$ cat src/rtl/cnn_pkg.sv
// Shared definitions for the CNN image-RAM blocks.
// Holds default bus widths, the FILTER/STRIDE encodings, the window reader
// state enum and a helper that maps the FILTER bit to the window size K.
package cnn_pkg;

  localparam int unsigned ADDR_W_DEF = 17;
  localparam int unsigned DATA_W_DEF = 8;

  localparam logic FILTER_3X3 = 1'b0;
  localparam logic FILTER_5X5 = 1'b1;
  localparam logic STRIDE_1   = 1'b0;
  localparam logic STRIDE_2   = 1'b1;

  typedef enum logic [1:0] {
    StIdle,
    StFetch,
    StDrain,
    StDone
  } win_state_e;

  // Window edge length K for a given FILTER encoding.
  function automatic int unsigned win_k(input logic filter);
    return (filter == FILTER_5X5) ? 5 : 3;
  endfunction

endpackage

$ cat src/rtl/pix_fifo2.sv
// Two-entry FIFO between the RAM read port and the pixel stream.
// Ports:
//   clk, rst_n : clock, asynchronous active-low reset
//   push/wdata : write one entry (caller guarantees space)
//   pop        : drop the head entry (caller guarantees non-empty)
//   rdata      : head entry
//   count      : occupancy, 0..2
module pix_fifo2 #(
  parameter int unsigned WIDTH = 9
) (
  input  logic             clk,
  input  logic             rst_n,
  input  logic             push,
  input  logic [WIDTH-1:0] wdata,
  input  logic             pop,
  output logic [WIDTH-1:0] rdata,
  output logic [1:0]       count
);

  logic [WIDTH-1:0] mem_q [2];
  logic             wr_ptr_q;
  logic             rd_ptr_q;
  logic [1:0]       count_q;
  logic [1:0]       count_d;

  always_comb begin
    count_d = count_q + {1'b0, push} - {1'b0, pop};
  end

  always_ff @(posedge clk or negedge rst_n) begin
    if (!rst_n) begin
      mem_q[0] <= '0;
      mem_q[1] <= '0;
      wr_ptr_q <= 1'b0;
      rd_ptr_q <= 1'b0;
      count_q  <= 2'd0;
    end else begin
      if (push) begin
        mem_q[wr_ptr_q] <= wdata;
        wr_ptr_q        <= ~wr_ptr_q;
      end
      if (pop) begin
        rd_ptr_q <= ~rd_ptr_q;
      end
      count_q <= count_d;
    end
  end

  assign rdata = mem_q[rd_ptr_q];
  assign count = count_q;

endmodule

$ cat src/rtl/window_reader.sv
// Streams KxK convolution windows out of the image RAM in raster order.
// Windows are visited oy-then-ox; pixels inside a window ky-then-kx.
// Ports:
//   clk, rst_n             : clock, asynchronous active-low reset
//   start, filter, stride, base : pass request and its captured settings
//   mem_rd, mem_adrs       : RAM read strobe/address
//   mem_data               : RAM data, valid the cycle after mem_rd
//   pix_data/valid/ready/last : pixel stream to the MAC array
//   busy, ack              : pass in progress / one-cycle completion pulse
module window_reader
  import cnn_pkg::*;
#(
  parameter int unsigned ADDR_W = ADDR_W_DEF,
  parameter int unsigned DATA_W = DATA_W_DEF,
  parameter int unsigned IMG_W  = 256,
  parameter int unsigned IMG_H  = 256
) (
  input  logic              clk,
  input  logic              rst_n,
  input  logic              start,
  input  logic              filter,
  input  logic              stride,
  input  logic [ADDR_W-1:0] base,
  output logic              mem_rd,
  output logic [ADDR_W-1:0] mem_adrs,
  input  logic [DATA_W-1:0] mem_data,
  output logic [DATA_W-1:0] pix_data,
  output logic              pix_valid,
  input  logic              pix_ready,
  output logic              pix_last,
  output logic              busy,
  output logic              ack
);

  localparam int unsigned CNT_W = 16;

  win_state_e        state_q, state_d;
  logic              filter_q, filter_d;
  logic              stride_q, stride_d;
  logic [CNT_W-1:0]  kx_q, kx_d, ky_q, ky_d, ox_q, ox_d, oy_q, oy_d;
  logic [ADDR_W-1:0] line_q, line_d;  // origin of the current row of windows
  logic [ADDR_W-1:0] win_q, win_d;    // origin of the current window
  logic [ADDR_W-1:0] row_q, row_d;    // start of the current row inside the window
  logic              inflight_q;
  logic              inflight_last_q;

  logic [CNT_W-1:0]  k_last, oc_last, or_last;
  logic [ADDR_W-1:0] win_step, line_step;
  logic              win_last;
  logic              pop;
  logic [1:0]        fifo_count;
  logic [DATA_W:0]   fifo_rdata;
  logic              room;

  assign k_last    = CNT_W'(win_k(filter_q) - 1);
  assign oc_last   = CNT_W'((IMG_W - win_k(filter_q)) >> stride_q);
  assign or_last   = CNT_W'((IMG_H - win_k(filter_q)) >> stride_q);
  assign win_step  = stride_q ? ADDR_W'(2) : ADDR_W'(1);
  assign line_step = stride_q ? ADDR_W'(IMG_W << 1) : ADDR_W'(IMG_W);
  assign win_last  = (kx_q == k_last) && (ky_q == k_last);

  assign pix_valid = (fifo_count != 2'd0);
  assign pix_data  = fifo_rdata[DATA_W-1:0];
  assign pix_last  = pix_valid & fifo_rdata[DATA_W];
  assign pop       = pix_valid & pix_ready;

  // Reads already in flight occupy a FIFO slot before their data lands.
  assign room     = ({1'b0, fifo_count} + {2'b00, inflight_q} - {2'b00, pop}) < 3'd2;
  assign mem_rd   = (state_q == StFetch) && room;
  assign mem_adrs = row_q + ADDR_W'(kx_q);

  assign busy = (state_q == StFetch) || (state_q == StDrain);
  assign ack  = (state_q == StDone);

  always_comb begin
    state_d  = state_q;
    filter_d = filter_q;
    stride_d = stride_q;
    kx_d     = kx_q;
    ky_d     = ky_q;
    ox_d     = ox_q;
    oy_d     = oy_q;
    line_d   = line_q;
    win_d    = win_q;
    row_d    = row_q;
    unique case (state_q)
      StIdle: begin
        if (start) begin
          state_d  = StFetch;
          filter_d = filter;
          stride_d = stride;
          kx_d     = '0;
          ky_d     = '0;
          ox_d     = '0;
          oy_d     = '0;
          line_d   = base;
          win_d    = base;
          row_d    = base;
        end
      end
      StFetch: begin
        if (mem_rd) begin
          if (kx_q != k_last) begin
            kx_d = kx_q + CNT_W'(1);
          end else begin
            kx_d = '0;
            if (ky_q != k_last) begin
              ky_d  = ky_q + CNT_W'(1);
              row_d = row_q + ADDR_W'(IMG_W);
            end else begin
              ky_d = '0;
              if (ox_q != oc_last) begin
                ox_d  = ox_q + CNT_W'(1);
                win_d = win_q + win_step;
                row_d = win_q + win_step;
              end else if (oy_q != or_last) begin
                ox_d   = '0;
                oy_d   = oy_q + CNT_W'(1);
                line_d = line_q + line_step;
                win_d  = line_q + line_step;
                row_d  = line_q + line_step;
              end else begin
                state_d = StDrain;
              end
            end
          end
        end
      end
      StDrain: begin
        if ((fifo_count == 2'd0) && !inflight_q) begin
          state_d = StDone;
        end
      end
      StDone: begin
        state_d = StIdle;
      end
    endcase
  end

  always_ff @(posedge clk or negedge rst_n) begin
    if (!rst_n) begin
      state_q         <= StIdle;
      filter_q        <= FILTER_3X3;
      stride_q        <= STRIDE_1;
      kx_q            <= '0;
      ky_q            <= '0;
      ox_q            <= '0;
      oy_q            <= '0;
      line_q          <= '0;
      win_q           <= '0;
      row_q           <= '0;
      inflight_q      <= 1'b0;
      inflight_last_q <= 1'b0;
    end else begin
      state_q         <= state_d;
      filter_q        <= filter_d;
      stride_q        <= stride_d;
      kx_q            <= kx_d;
      ky_q            <= ky_d;
      ox_q            <= ox_d;
      oy_q            <= oy_d;
      line_q          <= line_d;
      win_q           <= win_d;
      row_q           <= row_d;
      inflight_q      <= mem_rd;
      inflight_last_q <= mem_rd & win_last;
    end
  end

  pix_fifo2 #(
    .WIDTH(DATA_W + 1)
  ) u_fifo (
    .clk  (clk),
    .rst_n(rst_n),
    .push (inflight_q),
    .wdata({inflight_last_q, mem_data}),
    .pop  (pop),
    .rdata(fifo_rdata),
    .count(fifo_count)
  );

endmodule

$ cat config.mk
export PLATFORM = ihp-sg13g2
export DESIGN_NAME = window_reader
export DESIGN_NICKNAME = d
export VERILOG_FILES = /design/src/rtl/cnn_pkg.sv /design/src/rtl/pix_fifo2.sv /design/src/rtl/window_reader.sv
export SDC_FILE = /design/constraint.sdc
export NUM_CORES = 1
export LEC_CHECK = 0
export BUFFER_PORTS_ARGS = -buffer_cell sg13g2_buf_2
export CAP_MARGIN = 20
export CORE_MARGIN = 20
export CORE_UTILIZATION = 45
export CTS_BUF_LIST = sg13g2_buf_8
export DETAILED_ROUTE_END_ITERATION = 8
export GPL_ROUTABILITY_DRIVEN = 0
export GPL_TIMING_DRIVEN = 1
export PLACE_DENSITY = 0.68
export REMOVE_ABC_BUFFERS = 1
export SYNTH_ARGS = -nofsm -noshare
export SYNTH_HDL_FRONTEND = slang
export SYNTH_SLANG_ARGS = --single-unit
$ cat constraint.sdc
create_clock -name clk -period 2.8 [get_ports clk]
set_clock_uncertainty 0.2 [all_clocks]
set_input_delay 0.56 -clock clk [delete_from_list [all_inputs] [get_ports clk]]
set_output_delay 0.56 -clock clk [all_outputs]
set_load 0.05 [all_outputs]
# == Word level (Yosys, flattened, before mapping) ==
# Index checks and enable logic that the tools add are counted.
# word_totals
ff_bits,143
out_inout_bits,30
wordCells,132
# op_classes
magnitude_cmp,4
mux,53
bitwise,7
reduce_logical,17
add_sub_neg,14
shift,1
n_eq_ne,19
# op_table
cell,count
$mux W16,16
$mux W17,13
$pmux W16 S2,4
$pmux W17 S2,3
$add A16 B1 Y16 const B,4
$ne A16 B16 Y1,4
$mux W9,4
$eq A16 B16 Y1,2
$shr A32 B1 Y16,1
$bwmux W18,1
$add A17 B10 Y17,1
$add A17 B16 Y17,1
$add A17 B2 Y17,1
$add A17 B9 Y17 const B,1
$mux W2,8
$sub A16 B1 Y16 const B,1
$reduce_and A7 Y1,2
$ne A2 B2 Y1 const B,6
$mux W10,1
$sub A9 B3 Y10 const A,1
$demux W9 S1,1
$pmux W2 S4,1
$reduce_and A6 Y1,1
$reduce_and A5 Y1,1
24 further kinds,36

# == Logic depth before layout (Yosys ltp) ==
# depth
ltp_word,10
mapped_depth,14

# == Modules after synthesis ==
# Synthesis repeated with hierarchy kept, for this count alone.
# unflattened
cells_unflattened,1044
hier_area_um2,16497.8
# modules_own_cells
module,cells_each,seq_area_each_um2,n_inst,area_per_inst_um2
window_reader,982,5927.6,1,14763.3
pix_fifo2,62,1077.8,1,1734.5

# == Worst setup path before layout ==
# No wires, ideal clock.
# synth_timing
path_kind,register -> output
start,register kx_q[0]
end,output mem_adrs[15]
stages_incl_launch_ff,12
n_path_buf,1
arrival_time_ps,1579
slack_ps,461
path_cell_list,dfrbpq_1 buf_2 a22oi_1 o21ai_1 a22oi_1 nor3_1 nor4_1 o21ai_1 nand3_1 a21oi_1 o21ai_1 xnor2_1
# synth_via
elab_chain_len,1
# synth_lines
item,line_no,rtl
"start, declared",window_reader.sv:40,"logic [CNT_W-1:0] kx_q, kx_d, ky_q, ky_d, ox_q, ox_d, oy_q, oy_d;"
"start signal, assigned",window_reader.sv:158,kx_q <= kx_d;
$add A17 B16 Y17,window_reader.sv:70,assign mem_adrs = row_q + ADDR_W'(kx_q);
"end, declared",window_reader.sv:25,"output logic [ADDR_W-1:0] mem_adrs,"
# No other way between the ends.

# == Worst setup path in the final report ==
# layout_timing
start,register row_q[1]
end,output mem_adrs[13]
# layout_via
elab_chain_len,1
# layout_lines
item,line_no,rtl
"start, declared",window_reader.sv:43,"logic [ADDR_W-1:0] row_q, row_d;"
"start signal, assigned",window_reader.sv:164,row_q <= row_d;
$add A17 B16 Y17,window_reader.sv:70,
# No other way between the ends.

==> results.toml <==
[status]
outcome = "complete, but fails checks"
failed_checks = "max-fanout violations"

[floorplan]
start_util_pct = 46.6
taps = 0
io_pins = 61
die_y_um = 227
core.rowCount = 48
core_sq_um = 33900
fp.dieArea_sq_um = 51600
die_w_um = 227

[setup_path]
cp_data_arrival_time_ns = 1.91
crit_required_ns = 2.04
critPathLaunchType = "flip-flop"
reg2reg_setup_slack_ns = 0.38
cp-end-kind = "output pin"
worst-path-max-fanout = 4
worst-setup-path-type = "reg2out"

[clock_network]
path_clk_slew_ns = 0.02
cts_made_buffers = 49
clk_latency_ns = 0.31
clock_sinks = 143
ctsHoldBuffers = 0
clockRootBuffer = "buf_8"
ctsHtreeMaxLevel = 5
max-clock-path-buffers = 3
cts_tree = "built"

[place]
pre_cts_ws_ns = 0.214
portBuffers = 60
placed_cells = 1065
hpwl_um = 21300

[power]
power.leakage_uw = 1.12
cellPowerDensity_nw_per_um2 = 510
power_uw = 8960
vdd_drop_max_mv = 14.0

[synthesis]
ys_warn_count = 1
syn-cell-area_sq_um = 15800
ys_types = 35
ys_ff_latch = 143
yosysSeqAreaShare_pct = 44.4
syn_avg_cell_area_sq_um = 15.7
syn_inst = 1005

[hold_path]
min_path_type = "reg2reg"

[cells_and_area]
layout.cells.non_filler = 1146
final_layout_size_suffix_gt1_share_pct = 12.6
fillers = 1919
nNetsFinal = 1164
area_growth_pct = 11.5
diodes = 0

[timing]
finalSetupTns_ns = 0
final-setup-viol-count = 0
fin_ws_ns = 0.127
finalHoldViolations = 0
slew_viol_final = 0
drv_fanout = 1
grt_setup_unrepaired = "true"
period_share_pct = 95.5
whs_ns = 0.0903
period_needed_ns = 2.67
maxSlewHeadroom_pct = 87.3
tightest_slew_ns = 0.318
fmaxAchievable_mhz = 374

[global_route]
overflow = 0
first_global_vias = 7149
grt_pass1_wl_um = 44400
gr-usage-all-layers_pct = 7.24
grt_max_degree = 17
antenna_found_initial = 0

[routing]
vias_per_cell = 6.15
avgRoutedWirePerCell_um = 24.3
drt_iter0_markers = 326
drc = 0
vias = 7044
wirelength_um = 27800
ant_nets = 0
dr.pass1.iters = 4

[flow_run]
max_cap_viol_count = 0
report_power, final:
| part | internal, uW | switching (uW) |
|---|---|---|
| Sequential | 3570 | 361 |
| Clock | 1290 | 676 |
| Combinational | 1260 | 1800 |
placed cells by master (no fill, tap or decap), types with 27 or more instances in the layout:
cell	instances
nand3_1	27
nor2_1	112
dfrbpq_1	140
buf_8	55
buf_1	97
a21oi_1	49
buf_2	60
o21ai_1	99
xnor2_1	65
mux2_1	53
nand2_1	98
xor2_1	51
inv_1	68
timing repair:
action | 4_1_cts | 5_1_grt
setup buffers | 2 | 15
pin swaps | 1 | 18
resized for setup | 3 | 20
endpoints found under the setup margin | 4 | 8
state kept, by name (all words and copies together), names as in the netlist:
signal / cells
u_fifo.rd_ptr_q: 1
u_fifo.count: 2
ox_q: 16
ky_q: 16
u_fifo.wr_ptr_q: 1
inflight_q: 1
line_q: 17
inflight_last_q: 1
u_fifo.mem_q: 18
stride_q: 1
oy_q: 16
state_q: 2
row_q: 17
kx_q: 16
filter_q: 1
win_q: 17
through the flow:
stage / cell area [sq um] / utilization [%]
6_report: 17600 / 51.9
5_1_grt: 17600 / 51.9
4_1_cts: 17400 / 51.3
3_5_place_dp: 16100 / 47.5
3_3_place_gp: 16100 / 47.5
2_1_floorplan: 14900 / -
routing by layer:
metal   GRT usage (%)  wire, um  share of wire (%)  vias to the layer above
Metal1              -         -                  -                     3737
Metal2           18.3     14900                 53                     3178
Metal3           11.4     12300                 44                      129
Metal4         0.0171       629                2.3                        0
Metal5              0         0                  0                        -
path summary, 6_finish.rpt:
path / from / endpoint / cells past startpoint
hold / removal: u_fifo.wr_ptr_q / u_fifo.wr_ptr_q / 1
max in group asynchronous: rst_n / kx_q[14] / 4
hold reg to reg: u_fifo.wr_ptr_q / u_fifo.wr_ptr_q / 1
min in group asynchronous: rst_n / oy_q[15] / 1
setup reg to reg: stride_q / win_q[7] / 12
setup / recovery: row_q[1] / mem_adrs[13] / 12
cell usage after synthesis (all sizes together):
master / number / share of area (%)
a21o: 6 / 0.48
a21oi: 49 / 2.8
a221oi: 9 / 0.83
a22oi: 17 / 1.2
and2: 18 / 1.0
and3: 6 / 0.48
and4: 4 / 0.37
buf: 87 / 5.5
dfrbpq: 143 / 44
inv: 56 / 2.0
mux2: 53 / 6.1
nand2: 102 / 4.7
nand2b: 12 / 0.69
nand3: 27 / 1.6
nand3b: 2 / 0.16
nand4: 18 / 1.2
nor2: 117 / 5.5
nor2b: 13 / 0.77
nor3: 21 / 1.3
nor4: 19 / 1.9
o21ai: 99 / 5.7
or2: 7 / 0.40
or3: 3 / 0.24
or4: 1 / 0.092
xnor2: 65 / 6.0
xor2: 51 / 4.7
critical path, stage by stage, from the launching register on:
cell and delay [ns]:
dfrbpq_1 0.20, a22oi_1 0.12, o21ai_1 0.11, a22oi_1 0.19
nor3_2 0.07, nor4_2 0.17, o21ai_1 0.15, buf_1 0.10
a21oi_1 0.10, a221oi_1 0.06, nor2_1 0.09, xnor2_1 0.12
buf_8 0.12
cells by family (layout without fill, tap and decap cells):
family          count (synthesis)  after routing  synth area share [%]
compound gates                180            180                  11.0
xor+xnor                      116            116                  10.7
buf+inv                       143            284                  7.49
flops                         143            143                  44.4
mux                            53             53                  6.09
simple gates                  370            370                  20.4
layout make-up:
| class | instances | area (sq um) | area share [%] |
|---|---|---|---|
| clock buffers | 49 | 1160 | 6.57 |
| clock inverters | 15 | 81.6 | 0.464 |
| inverters | 56 | 310 | 1.76 |
| multi-input cells | 719 | 7630 | 43.4 |
| flip-flops and latches | 143 | 7010 | 39.9 |
| repair buffers | 164 | 1400 | 7.98 |
(Power assumes the default switching activity.)
